<file path="config.mk">
export PLATFORM = asap7
export DESIGN_NAME = sp_bram_arbiter
export DESIGN_NICKNAME = d
export VERILOG_FILES = /design/src/rtl/sp_bram_arbiter.sv
export SDC_FILE = /design/constraint.sdc
export NUM_CORES = 1
export LEC_CHECK = 0
export ABC_AREA = 1
export BUFFER_PORTS_ARGS = -buffer_cell BUFx2_ASAP7_75t_R
export CAP_MARGIN = 20
export CORE_MARGIN = 1.5
export CORE_UTILIZATION = 35
export CORNER = TC
export CTS_CLUSTER_DIAMETER = 8
export DETAILED_ROUTE_END_ITERATION = 8
export GPL_TIMING_DRIVEN = 0
export MAX_ROUTING_LAYER = M5
export PLACE_DENSITY_LB_ADDON = 0.08
export SYNTH_ARGS = -nofsm -noshare
export SYNTH_HDL_FRONTEND = slang
export SYNTH_SLANG_ARGS = --single-unit
</file>
<file path="constraint.sdc">
# times in ps, capacitances in fF
create_clock -name clk -period 480 [get_ports clk]
set_input_delay 120 -clock clk [delete_from_list [all_inputs] [get_ports clk]]
set_output_delay 120 -clock clk [all_outputs]
set_load 0.5 [all_outputs]
</file>
<file path="src/rtl/sp_bram_arbiter.sv">
// Round-robin arbiter sharing one single-port, write-first block RAM between
// NUM_REQ requesters. Byte-masked writes become read-modify-write sequences,
// and the array is zero-filled after reset before any request is accepted.
module sp_bram_arbiter #(
  parameter int unsigned DATA_WIDTH = 32,
  parameter int unsigned NUM_SETS   = 1024,
  parameter int unsigned NUM_REQ    = 2,
  localparam int unsigned AW        = $clog2(NUM_SETS),
  localparam int unsigned BW        = DATA_WIDTH / 8,
  localparam int unsigned RRW       = $clog2(NUM_REQ)
) (
  input  logic                          clk,
  input  logic                          rst_ni,
  input  logic [NUM_REQ-1:0]            req_valid_i,
  output logic [NUM_REQ-1:0]            req_ready_o,
  input  logic [NUM_REQ-1:0]            req_we_i,
  input  logic [NUM_REQ*AW-1:0]         req_addr_i,
  input  logic [NUM_REQ*DATA_WIDTH-1:0] req_wdata_i,
  input  logic [NUM_REQ*BW-1:0]         req_wmask_i,
  output logic [NUM_REQ-1:0]            rsp_valid_o,
  output logic [DATA_WIDTH-1:0]         rsp_rdata_o,
  output logic                          init_done_o,
  output logic                          bram_en_o,
  output logic                          bram_we_o,
  output logic [AW-1:0]                 bram_addr_o,
  output logic [DATA_WIDTH-1:0]         bram_wdata_o,
  input  logic [DATA_WIDTH-1:0]         bram_rdata_i
);

  typedef enum logic [1:0] {StInit, StIdle, StRmwWr, StRsp} state_e;

  state_e                state_q, state_d;
  logic [AW-1:0]         cnt_q, cnt_d;
  logic [RRW-1:0]        rr_q, rr_d;
  logic [RRW-1:0]        owner_q, owner_d;
  logic [AW-1:0]         addr_q, addr_d;
  logic [DATA_WIDTH-1:0] wdata_q, wdata_d;
  logic [BW-1:0]         mask_q, mask_d;
  logic                  init_done_q, init_done_d;

  logic                  gnt_found;
  logic [RRW-1:0]        gnt_idx;
  logic                  sel_we;
  logic [AW-1:0]         sel_addr;
  logic [DATA_WIDTH-1:0] sel_wdata;
  logic [BW-1:0]         sel_mask;
  logic [DATA_WIDTH-1:0] merged;

  logic [NUM_REQ-1:0]    ready;
  logic [NUM_REQ-1:0]    rsp_valid;
  logic [DATA_WIDTH-1:0] rsp_rdata;
  logic                  ram_en;
  logic                  ram_we;

  // Round-robin search: first valid index at or above rr_q, wrapping.
  always_comb begin
    int unsigned cand;
    gnt_found = 1'b0;
    gnt_idx   = '0;
    cand      = 0;
    for (int unsigned i = 0; i < NUM_REQ; i++) begin
      cand = (32'(rr_q) + i) % NUM_REQ;
      for (int unsigned j = 0; j < NUM_REQ; j++) begin
        if (!gnt_found && (j == cand) && req_valid_i[j]) begin
          gnt_found = 1'b1;
          gnt_idx   = RRW'(j);
        end
      end
    end
  end

  // Mux the granted requester's payload.
  always_comb begin
    sel_we    = 1'b0;
    sel_addr  = '0;
    sel_wdata = '0;
    sel_mask  = '0;
    for (int unsigned j = 0; j < NUM_REQ; j++) begin
      if (gnt_idx == RRW'(j)) begin
        sel_we    = req_we_i[j];
        sel_addr  = req_addr_i[j*AW +: AW];
        sel_wdata = req_wdata_i[j*DATA_WIDTH +: DATA_WIDTH];
        sel_mask  = req_wmask_i[j*BW +: BW];
      end
    end
  end

  // Byte merge of the old RAM word with the latched write data.
  always_comb begin
    merged = bram_rdata_i;
    for (int unsigned k = 0; k < BW; k++) begin
      if (mask_q[k]) merged[k*8 +: 8] = wdata_q[k*8 +: 8];
    end
  end

  // Next-state and output logic of the controller FSM.
  always_comb begin
    state_d      = state_q;
    cnt_d        = cnt_q;
    rr_d         = rr_q;
    owner_d      = owner_q;
    addr_d       = addr_q;
    wdata_d      = wdata_q;
    mask_d       = mask_q;
    init_done_d  = init_done_q;
    ready        = '0;
    rsp_valid    = '0;
    rsp_rdata    = '0;
    ram_en       = 1'b0;
    ram_we       = 1'b0;
    bram_addr_o  = '0;
    bram_wdata_o = '0;
    unique case (state_q)
      StInit: begin
        ram_en      = 1'b1;
        ram_we      = 1'b1;
        bram_addr_o = cnt_q;
        cnt_d       = cnt_q + AW'(1);
        if (cnt_q == AW'(NUM_SETS - 1)) begin
          state_d     = StIdle;
          init_done_d = 1'b1;
        end
      end
      StIdle: begin
        if (gnt_found) begin
          for (int unsigned j = 0; j < NUM_REQ; j++) ready[j] = (gnt_idx == RRW'(j));
          ram_en      = 1'b1;
          bram_addr_o = sel_addr;
          owner_d     = gnt_idx;
          rr_d        = (gnt_idx == RRW'(NUM_REQ - 1)) ? '0 : gnt_idx + RRW'(1);
          if (sel_we && (&sel_mask)) begin
            ram_we       = 1'b1;
            bram_wdata_o = sel_wdata;
            state_d      = StRsp;
          end else if (sel_we) begin
            // Partial write: read the old word now, merge and write next cycle.
            addr_d  = sel_addr;
            wdata_d = sel_wdata;
            mask_d  = sel_mask;
            state_d = StRmwWr;
          end else begin
            state_d = StRsp;
          end
        end
      end
      StRmwWr: begin
        ram_en       = 1'b1;
        ram_we       = 1'b1;
        bram_addr_o  = addr_q;
        bram_wdata_o = merged;
        state_d      = StRsp;
      end
      StRsp: begin
        for (int unsigned j = 0; j < NUM_REQ; j++) rsp_valid[j] = (owner_q == RRW'(j));
        // Write-first RAM: this is the written word after a write.
        rsp_rdata = bram_rdata_i;
        state_d   = StIdle;
      end
      default: state_d = StInit;
    endcase
  end

  // Reset-held cycles must not touch the RAM or handshake with anyone.
  always_comb begin
    req_ready_o = ready & {NUM_REQ{rst_ni}};
    rsp_valid_o = rsp_valid & {NUM_REQ{rst_ni}};
    rsp_rdata_o = rsp_rdata & {DATA_WIDTH{rst_ni}};
    bram_en_o   = ram_en & rst_ni;
    bram_we_o   = ram_we & rst_ni;
    init_done_o = init_done_q;
  end

  // State registers with synchronous active-low reset.
  always_ff @(posedge clk) begin
    if (!rst_ni) begin
      state_q     <= StInit;
      cnt_q       <= '0;
      rr_q        <= '0;
      owner_q     <= '0;
      addr_q      <= '0;
      wdata_q     <= '0;
      mask_q      <= '0;
      init_done_q <= 1'b0;
    end else begin
      state_q     <= state_d;
      cnt_q       <= cnt_d;
      rr_q        <= rr_d;
      owner_q     <= owner_d;
      addr_q      <= addr_d;
      wdata_q     <= wdata_d;
      mask_q      <= mask_d;
      init_done_q <= init_done_d;
    end
  end

endmodule
</file>
# Yosys cells after proc, flatten, opt, wreduce, memory -nomap -nowiden
# Cells that the tools add are included.
dict set report word_totals {
  reg_bits 61
  input_bits 130
  output_inout_bits 81
  word_cells 80
}
dict set report op_classes {
  add_sub_neg 3
  eq_ne 6
  n_mux 35
  bitwise 8
  reduce_logical 20
}
# operator n
set ops {}
lappend ops {{$mux 32} 4}
lappend ops {{$logic_not 32->1} 2}
lappend ops {{$pmux 32 s2} 1}
lappend ops {{$and 32x32->32} 1}
lappend ops {{$mux 8} 4}
lappend ops {{$pmux 10 s3} 1}
lappend ops {{$mux 10} 2}
lappend ops {{$mux 1} 14}
lappend ops {{$add 10x1->10 const B} 1}
lappend ops {{$eq 10x10->1 const B} 1}
lappend ops {{$mux 2} 5}
lappend ops {{$logic_and 1x1->1} 8}
lappend ops {{$pmux 2 s4} 1}
lappend ops {{$reduce_and 4->1} 2}
lappend ops {{$reduce_and 2->1} 3}
lappend ops {{$and 2x2->2} 2}
lappend ops {{$eq 2x2->1 const B} 2}
lappend ops {{$mux 4} 1}
lappend ops {{$ne 2x2->1 const B} 2}
lappend ops {{$pmux 1 s2} 2}
lappend ops {{$logic_not 1->1} 3}
lappend ops {{$not 1->1} 3}
lappend ops {{$add 1x1->1 const B} 2}
lappend ops {{$and 1x1->1} 2}
lappend ops {{other kinds (3)} 3}

# Depth between registers and ports, before layout
# Gate-level depths: netlist (run 1).
dict set report depth {
  ltp_word 22
  mapped_depth 9
  depth_no_buf 8
}

# Least setup slack after synthesis (run 1)
# No wires, ideal clock.
dict set report synth_timing {
  kind {input to output}
  from {input req_valid_i[1]}
  to {output bram_wdata_o[22]}
  t_arrival_ps 317.8
  required_time_ps 360.0
  setup_slack_ps 42.2
  path_stages 9
  n_path_buf 2
  cell_sequence {BUFx4f -> INVx2 -> OAI21x1 -> NAND2x1 -> NAND2x1 -> NOR2x1 -> NAND2x1 -> BUFx2 -> OAI21x1}
}
dict set report synth_between {
  elab_chain_cells 16
  elab_cells_between_ends 21
  cone_classes {12 x mux; 9 x reduce/logical}
}
# element line
set synth_rtl {}
lappend synth_rtl {{from (decl)} 14} ;# input logic [NUM_REQ-1:0] req_valid_i,
lappend synth_rtl {{$logic_and 1x1->1} 64} ;# if (!gnt_found && (j == cand) && req_valid_i[j]) begin
lappend synth_rtl {{$mux 1} 64}
lappend synth_rtl {{$logic_not 1->1} 64}
lappend synth_rtl {{$logic_and 1x1->1 (2 in a row)} 64}
lappend synth_rtl {{$mux 1} 64}
lappend synth_rtl {{$logic_not 1->1} 64}
lappend synth_rtl {{$logic_and 1x1->1 (2 in a row)} 64}
lappend synth_rtl {{$mux 1} 64}
lappend synth_rtl {{$mux 4} 79} ;# if (gnt_idx == RRW'(j)) begin
lappend synth_rtl {{$reduce_and 4->1} 131} ;# if (sel_we && (&sel_mask)) begin
lappend synth_rtl {{$logic_and 1x1->1} 131}
lappend synth_rtl {{$mux 32} 131}
lappend synth_rtl {{$mux 32 *} 125} ;# if (gnt_found) begin
lappend synth_rtl {{$pmux 32 s2 *} 113} ;# unique case (state_q)
lappend synth_rtl {{to (decl)} 26} ;# output logic [DATA_WIDTH-1:0] bram_wdata_o,
# Mark *: on every way between the ends. The rest lies on a longest branch, timed or not.

# Worst setup path in the final report (run 1)
dict set report layout_timing {
  from {input req_valid_i[1]}
  to {output bram_we_o}
}
dict set report layout_between {
  elab_chain_cells 17
  elab_cells_between_ends 21
  cone_classes {11 x mux; 1 x bitwise; 9 x reduce/logical}
}
# element line
set layout_rtl {}
lappend layout_rtl {{$logic_and 1x1->1} 64}
lappend layout_rtl {{$mux 1} 64}
lappend layout_rtl {{$logic_not 1->1} 64}
lappend layout_rtl {{$logic_and 1x1->1 (2 in a row)} 64}
lappend layout_rtl {{$mux 1} 64}
lappend layout_rtl {{$logic_not 1->1} 64}
lappend layout_rtl {{$logic_and 1x1->1 (2 in a row)} 64}
lappend layout_rtl {{$mux 1} 64}
lappend layout_rtl {{$mux 4} 79}
lappend layout_rtl {{$reduce_and 4->1} 131}
lappend layout_rtl {{$logic_and 1x1->1} 131}
lappend layout_rtl {{$mux 1} 131}
lappend layout_rtl {{$mux 1 *} 125}
lappend layout_rtl {{$pmux 1 s2 *} 113}
lappend layout_rtl {{$and 1x1->1 *} 169} ;# bram_we_o = ram_we & rst_ni;
lappend layout_rtl {{to (decl)} 24} ;# output logic bram_we_o,
# Marks and branches as above.

==> results of run 1 <==
-- layout make-up --
cell class | count | area share, %
inverters | 131 | 6.240
plain buffers | 43 | 3.987
multi-input cells | 448 | 48.49
well taps | 104 | 3.278
flip-flops and latches | 61 | 19.24
clock buffers | 14 | 1.718
repair buffers | 215 | 17.05
-- final timing paths --
check | startpoint | endpoint | slack [ps] | cells after the start
setup / recovery | req_valid_i[1] | bram_we_o | 12 | 10
hold / removal | init_done_o | init_done_o | 54 | 1
setup reg to reg | rr_q | wdata_q[20] | 155 | 9
hold reg to reg | init_done_o | init_done_o | 54 | 1
-- state kept, by name, indices dropped and copies added, names as in the netlist --
| signal | count |
|---|---|
| wdata_q | 32 |
| addr_q | 10 |
| cnt_q | 10 |
| mask_q | 4 |
| state_q | 2 |
| init_done_o | 1 |
| owner_q | 1 |
| rr_q | 1 |
-- through the flow --
step                      TNS [ps]  utilization [%]
after floorplan                  0                -
after global placement      -823.8            44.80
after detailed placement    -836.2            44.80
after CTS                   -23.80            45.80
after global routing       -0.1059            46.23
final                            0            46.23
-- power breakdown --
part	switching, W	internal (W)	total (W)	leakage (nW)
clock network	0.0000533	0.0000574	0.000111	1.93
registers	0.00000564	0.000164	0.000169	13.5
logic	0.0000827	0.0000666	0.000149	70.9
total	0.000142	0.000288	0.000429	86.4
-- repair_timing --
item	CTS	global route
setup buffers	2	5
gates cloned	0	0
pin swaps	1	5
endpoints found under the setup margin	32	32
resized for setup	9	15
-- cells by family (layout without fill, tap and decap cells) --
family | after synthesis | in the layout
compound gates | 233 | 233
flops | 61 | 61
buf+inv | 174 | 403
simple gates | 215 | 215
-- layout by cell type, fill, tap and decap left out, drive strengths merged --
cell type,synthesis,final
OAI21,117,117
INV,131,131
AND2,47,47
OAI22,3,3
AOI211,1,1
AND4,3,3
NAND2,54,54
OA21,6,6
AO21,92,92
AO22,4,4
DFFHQN,61,61
NAND3,4,4
OR3,3,3
NOR2,89,89
AND3,15,15
AOI21,8,8
BUF,43,272
OA211,2,2
-- routing by layer --
metal,GRT usage [%],up-vias,wire length [um]
M1,-,2599,-
M2,18.33,3231,839
M3,16.80,354,957
M4,2.724,126,160
M5,3.507,0,127
M6,-,0,0
M7,-,-,0
-- critical path, delay by kind of cell --
family                 cells  cell delay (ps)
AND/OR/NAND/NOR            4               91
buffers and inverters      4               98
AO/OA/AOI/OAI              2               32
==> impl_metrics.toml, run 1 <==
[timing]
hold_ws_ps = 54.33
tightest_slew_ps = 90.72
drv_slew = 0
max_slew_margin_pct = 71.65
timing.final.crit_share_pct = 97.46
hold_viol = 0
period_needed_ps = 467.8
setup_violations = 0
setup_ws_ps = 12.21
skew_ps = 3.647
max_freq_mhz = 2138

[synth]
ys_async_sr_fraction_pct = 0
synth_adder_area_share_pct = 0
synth-simple-area-share_pct = 28.01
syn_inst = 683
netlist_area_um2 = 71.47
ys_warn_count = 1
syn_avg_cell_area_um2 = 0.1046
synth_most_common_cell = "INVx1"
synth_nets = 813
synth_comb_area_leader = "compound AO/OA/AOI/OAI gates"
synth_seq_area_share_pct = 24.89
synth-compound-area-share_pct = 34.43
synthTopCellsByArea = "DFFHQNx1 (25%), OAI21x1 (19%), AO21x1 (11%)"
synth.distinct_cells = 23
synth_flop_cell = "DFFHQNx1"
synth_top_area_cell = "DFFHQNx1"
yosys_register_bits = 61
synth_top_area_share_pct = 24.89
synth_common_cells = "INVx1 (129), OAI21x1 (117), AO21x1 (92)"
synthXorXnorAreaFrac_pct = 0

[drt]
num_vias = 6310
drc_errors = 0
wl_per_cell_um = 2.051
drt_iter0_drc = 56
drtAntennaViolNets = 0
routed_wl_um = 2084
dr.pass1.iters = 2
vias_per_cell = 6.211

[power_and_ir_drop]
leakage_nw = 86.36
power_density_mw_per_mm2 = 4639
total_power_w = 0.0004293
ir_worst_vdd_mv = 1.779

[clock_network]
cts_buffers = 9
clockRootBuffer = "BUFx4"
cts_hold_buf = 0
path_clk_slew_ps = 20
cts_tree = "done"
clk_latency_ps = 62
clock_sinks = 61
h-tree-depth = 3
clock_path_buffers = 2

[status]
status = "complete, no violations"

[floorplanning]
start_util_pct = 35.71
io_pins = 211
core-area_um2 = 200.2
dieHeight_um = 17.29
die-area_um2 = 298.9
row_count = 52
fp.dieW_um = 17.29

[cells_and_area]
diodes = 0
fin_nets = 1039
syn_to_final_growth_pct = 29.46
multiInputGateArea_um2 = 44.86
drive_gt1_share_pct = 38.27
stdcell_count = 1016
regArea_um2 = 17.80
nFillCells = 1172
fin_area_um2 = 92.52

[worst_setup_path]
slowest_delay_ps = 30
start_kind = "input port"
cp_data_arrival_time_ps = 348
cp_slowest_cell = "BUFx6f"
critPathCaptureType = "output pin"
cp_max_fo = 10
cp.required_ps = 360
worstPathCellList = "BUFx4f -> INVx2 -> OAI21x1 -> NAND2x1 -> NAND2x1 -> NOR2x1 -> NAND2x2 -> BUFx6f -> AOI21x1 -> BUFx2"
cp_common_cell = "NAND2x1"
criticalPathCategory = "input port to output pin"

[global_routing]
grt_overflow = 0
grt_usage_pct = 11.03
grt_first_pass_wirelength_um = 3239
grt_pass1_vias = 6398
grt_max_degree = 11

[placement]
place_congestion = 0.5896
dp.final_hpwl_um = 1736
dpl_cell_area_um2 = 89.67
dp_worst_setup_slack_ps = -31.24
portBuffers = 208
placed_cells_incl_taps = 995

[min_path]
hold_class = "flip-flop to flip-flop"

[run]
cap_violations = 0
Note: power is estimated with default switching activity, not from simulation.
==> run 2: changes to the inputs <==
==> constraint.sdc (replaced) <==
# times in ps, capacitances in fF
create_clock -name clk -period 580 [get_ports clk]
set_input_delay 145 -clock clk [delete_from_list [all_inputs] [get_ports clk]]
set_output_delay 145 -clock clk [all_outputs]
set_load 0.5 [all_outputs]
==> run 2 against run 1 <==
Non-clock buffer count is 7 lower. Sequential power is 17% lower. Hold slack hardly changed. Final area is 1.4% lower. Utilization is 0.63 points lower. Wire length is 0.24% lower. Worst setup slack better by 6.9 ps. Clock-buffer cell count stayed put. Largest power group unchanged. Highest routed layer unchanged.
==> impl_metrics.toml, run 2 (synthesis results as in run 1) <==
[status]
status = "complete, no violations"

[worst_setup_path]
timing.rr.end = "wdata_q[20]"
start_kind = "input port"
r2r_slack_ps = 244
path_buf_inv = 5
path_delay_family = "buffers and inverters"
cp_max_fo = 10
cp.required_ps = 435
cp_common_cell = "BUFx2"
worstPathCellList = "BUFx2 -> NAND2x2 -> NAND2x1 -> BUFx2 -> BUFx2 -> NAND2x1 -> OAI21x1 -> INVx1 -> OAI21x1 -> BUFx2"
r2r_start = "rr_q"
criticalPathCategory = "input port to output pin"
slowest_delay_ps = 49
reg2reg_depth = 9
cp_slowest_cell = "BUFx2"
critPathCaptureType = "output pin"
cp_data_arrival_time_ps = 416

[power_and_ir_drop]
total_power_w = 0.0003527
power_density_mw_per_mm2 = 3865
leakage_nw = 83.49
ir_worst_vdd_mv = 1.458

[placement]
dp.final_hpwl_um = 1736
dp_worst_setup_slack_ps = 18.76
place_congestion = 0.5896
placed_cells_incl_taps = 995
dpl_cell_area_um2 = 89.67
portBuffers = 208

[cells_and_area]
nFillCells = 1160
fin_nets = 1032
top_register = "wdata_q"
stdcell_count = 1009
syn_to_final_growth_pct = 27.68
fin_area_um2 = 91.26
largest_registers = "wdata_q (32), addr_q (10), cnt_q (10)"
regArea_um2 = 17.79
drive_gt1_share_pct = 37.24
largest_reg_flops = 32
multiInputGateArea_um2 = 44.63
final_cell_mix = "BUFx2 (242), INVx1 (129), OAI21x1 (117)"
diodes = 0
final_common_cell = "BUFx2"

[min_path]
hold_class = "flip-flop to flip-flop"
min_delay_path_depth = 1
hold_start = "init_done_o"
whs_endpoint = "init_done_o"

[timing]
drv_slew = 0
setup_ws_ps = 19.15
skew_ps = 3.591
tightest_slew_ps = 90.37
max_freq_mhz = 1783
setup_violations = 0
fin_setup_tns_ps = 0
rsz0062_at_grt = "no"
max_slew_margin_pct = 71.76
period_needed_ps = 560.8
timing.final.crit_share_pct = 96.70
hold_viol = 0

[drt]
drtAntennaViolNets = 0
drc_errors = 0
wl_m4_um = 151
drt_iter0_drc = 58
num_vias = 6264
wl_m3_um = 954
m2_length_um = 844
routed_wl_um = 2079
wl_per_cell_um = 2.060
dr.pass1.iters = 2
vias_per_cell = 6.208

[clock_network]
path_clk_slew_ps = 20
cts_tree = "done"
h-tree-depth = 3
cts-resized-gates = 0
clk_latency_ps = 62
cts_setup_buffers = 0
cts_buffers = 9
clockRootBuffer = "BUFx4"
clock_path_buffers = 2
cts_hold_buf = 0
clock_sinks = 61

[floorplanning]
core-area_um2 = 200.2
start_util_pct = 35.71
row_count = 52
io_pins = 211
die-area_um2 = 298.9
dieHeight_um = 17.29
fp.dieW_um = 17.29

[run]
cap_violations = 0

[global_routing]
grt_overflow = 0
grt_first_pass_wirelength_um = 3231
grt_usage_pct = 11.01
grt_pass1_vias = 6391
grt_max_degree = 11
[run 2: cell count changes in the layout (fill, tap and decap cells not counted), moves of 2 or more]
cell | before | now
NAND2x1 | 51 | 53
BUFx2 | 233 | 242
BUFx6f | 4 | 0
NAND2x2 | 3 | 1
BUFx3 | 19 | 8
[run 2: worst register-to-register path: stages, from the launching register on]
cell and delay (ps):
DFFHQNx1 69, NAND2x2 38, NAND2x1 33, INVx1 19, NAND2x1 14, AOI21x1 25, OAI21x1 38, BUFx2 46
AND2x2 31, NOR2x2 11
[run 2: how the worst max path moves through the flow]
| stage | startpoint | end | slack [ps] | cells past startpoint |
|---|---|---|---|---|
| after floorplan | req_valid_i[1] | bram_wdata_o[22] | 92 | 9 |
| after global routing | req_valid_i[0] | bram_wdata_o[18] | 4 | 10 |
| after global placement | req_valid_i[0] | bram_we_o | 17 | 10 |
| after detailed placement | req_valid_i[0] | bram_we_o | 19 | 10 |
| final | req_valid_i[0] | bram_wdata_o[21] | 19 | 10 |
| after CTS | req_valid_i[0] | bram_we_o | 18 | 10 |
[run 2: routing by layer]
metal  up-vias  GRT usage [%]  part of all wire [%]
M5           0          3.507                   6.1
M6           0              -                     0
M2        3213          18.27                    41
M3         340          16.76                    46
M1        2585              -                     -
M7           -              -                     0
M4         126          2.724                   7.3
[run 2: layout make-up]
cell class,instances,area share (%)
Tap cell,104,3.323
Sequential cell,61,19.49
Clock buffer,14,1.741
Buffer,43,3.611
Multi-Input combinational cell,448,48.91
Timing Repair Buffer,208,16.62
Inverter,131,6.311
[run 2: per-stage QoR]
step	hold WS [ps]	utilization (%)
after detailed placement	54.13	44.80
after CTS	54.47	45.59
final	54.34	45.59
after global routing	56.61	45.59
after floorplan	51.51	-
after global placement	53.26	44.80
[run 2: report_power, final]
part           internal [W]  leakage [nW]  switching, W   total, W
registers          0.000135          13.4    0.00000473   0.000140
logic             0.0000533          68.1     0.0000676   0.000121
clock network     0.0000475          1.93     0.0000442  0.0000917
==> run 3: changes to the inputs <==
--- a/config.mk
+++ b/config.mk
@@ -8,6 +8,7 @@
 export ABC_AREA = 1
 export BUFFER_PORTS_ARGS = -buffer_cell BUFx2_ASAP7_75t_R
 export CAP_MARGIN = 20
+export CORE_ASPECT_RATIO = 0.7
 export CORE_MARGIN = 1.5
 export CORE_UTILIZATION = 35
 export CORNER = TC
==> run 3 against run 2 <==
Clock skew up 0.23 ps. Die area up 0.46%. Critical path depth unchanged. Fmax down 0.44%. Largest power group unchanged. Highest routed layer unchanged.
==> impl_metrics.toml, run 3 (synthesis results as in run 1) <==
[status]
status = "complete, no violations"

[drt]
wl_m4_um = 151
num_vias = 6271
routed_wl_um = 2078
drc_errors = 0
vias_per_cell = 6.315
dr.pass1.iters = 4
drt_iter0_drc = 78
drtAntennaViolNets = 0
wl_m3_um = 826
wl_per_cell_um = 2.093
m2_length_um = 977

[min_path]
whs_endpoint = "cnt_q[9]"
min_delay_path_depth = 1
hold_class = "flip-flop to flip-flop"
hold_start = "cnt_q[9]"

[cells_and_area]
final_common_cell = "BUFx2"
final_cell_mix = "BUFx2 (241), INVx1 (129), OAI21x1 (117)"
syn_to_final_growth_pct = 27.03
top_register = "wdata_q"
largest_reg_flops = 32
largest_registers = "wdata_q (32), addr_q (10), cnt_q (10)"
fin_nets = 1032
fin_util_pct = 45.83
diodes = 0
nFillCells = 1180
drive_gt1_share_pct = 37.38

[global_routing]
grt_pass1_vias = 6134
grt_overflow = 0
grt_max_degree = 11
grt_first_pass_wirelength_um = 3211
grt_usage_pct = 10.83

[placement]
portBuffers = 208
place_congestion = 0.6175
dp.final_hpwl_um = 1736

[timing]
skew_ps = 3.823
hold_viol = 0
hold_ws_ps = 54.38
rsz0062_at_grt = "no"
max_slew_margin_pct = 71.99
timing.final.crit_share_pct = 97.12
fin_setup_tns_ps = 0
period_needed_ps = 563.3
tightest_slew_ps = 89.65
max_freq_mhz = 1775
drv_slew = 0
setup_violations = 0

[worst_setup_path]
cp_max_fo = 10
timing.rr.end = "wdata_q[19]"
reg2reg_depth = 9
r2r_start = "rr_q"
cp_data_arrival_time_ps = 418
start_kind = "input port"
r2r_slack_ps = 247
criticalPathCategory = "input port to output pin"
critPathCaptureType = "output pin"
cp.required_ps = 435

[clock_network]
clk_latency_ps = 63
cts_tree = "done"
cts_buffers = 9
clock_path_buffers = 2
clock_sinks = 61
h-tree-depth = 3
cts_hold_buf = 0
path_clk_slew_ps = 21
clockRootBuffer = "BUFx4"

[power_and_ir_drop]
power_density_mw_per_mm2 = 3868
leakage_nw = 83.66
ir_worst_vdd_mv = 1.395
total_power_w = 0.0003512

[floorplanning]
die-area_um2 = 300.3
row_count = 43
io_pins = 211
start_util_pct = 36.08
core-area_um2 = 198.1
fp.dieW_um = 20.08
dieHeight_um = 14.96

[run]
cap_violations = 0
==> run 3: how the worst max path moves through the flow <==
| stage | end | cells past startpoint | slack, ps | startpoint |
|---|---|---|---|---|
| after floorplan | bram_wdata_o[22] | 9 | 92 | req_valid_i[1] |
| after global placement | bram_we_o | 10 | 13 | req_valid_i[0] |
| after detailed placement | bram_we_o | 10 | 9 | req_valid_i[0] |
| after CTS | bram_we_o | 10 | 8 | req_valid_i[0] |
| after global routing | bram_wdata_o[23] | 10 | 0.8 | req_valid_i[0] |
| final | bram_wdata_o[23] | 10 | 17 | req_valid_i[0] |
==> run 3: routing by layer <==
| layer | global-route usage, % | up-vias | part of all wire, % |
|---|---|---|---|
| M3 | 14.06 | 334 | 40 |
| M7 | - | - | 0 |
| M6 | - | 0 | 0 |
| M2 | 20.59 | 3231 | 47 |
| M1 | - | 2587 | - |
| M5 | 3.034 | 0 | 5.9 |
| M4 | 3.249 | 119 | 7.3 |
==> run 3: cell type report <==
cell class              instances  area (um2)  share of cell area [%]
multi-input cells             448       44.63                   49.16
well taps                      86       2.508                   2.762
flip-flops and latches         61       17.79                   19.59
inverters                     131       5.759                   6.343
clock buffers                  13       1.385                   1.526
repair buffers                208       15.16                   16.70
clock inverters                 3      0.2187                  0.2409
plain buffers                  43       3.339                   3.678
==> run 3: worst max-delay path, cell delays in order <==
cell and delay [ps]:
BUFx2 21, NAND2x2 24, NAND2x1 34, BUFx2 49, BUFx2 49, NAND2x1 25
OAI21x1 19, INVx1 15, OAI21x1 10, BUFx2 21
==> run 3: repair_timing <==
item / in CTS / in global routing
endpoints found under the setup margin: 0 / 18
endpoints found under the hold margin: 0 / 0
setup buffers: 0 / 0
resized for setup: 0 / 3
==> run 3: where the power goes <==
group	switching, W	internal [W]
Sequential	0.00000468	0.000135
Combinational	0.0000677	0.0000533
Clock	0.0000467	0.0000435
==> run 3: per-stage QoR <==
step	cell area, um2	instances	worst slack, ps
detailed placement	89.14	977	9.250
CTS	90.75	993	8.403
global route	90.79	993	0.8402
floorplan	71.47	683	92.20
finish	90.79	993	16.69
global placement	89.14	977	13.26
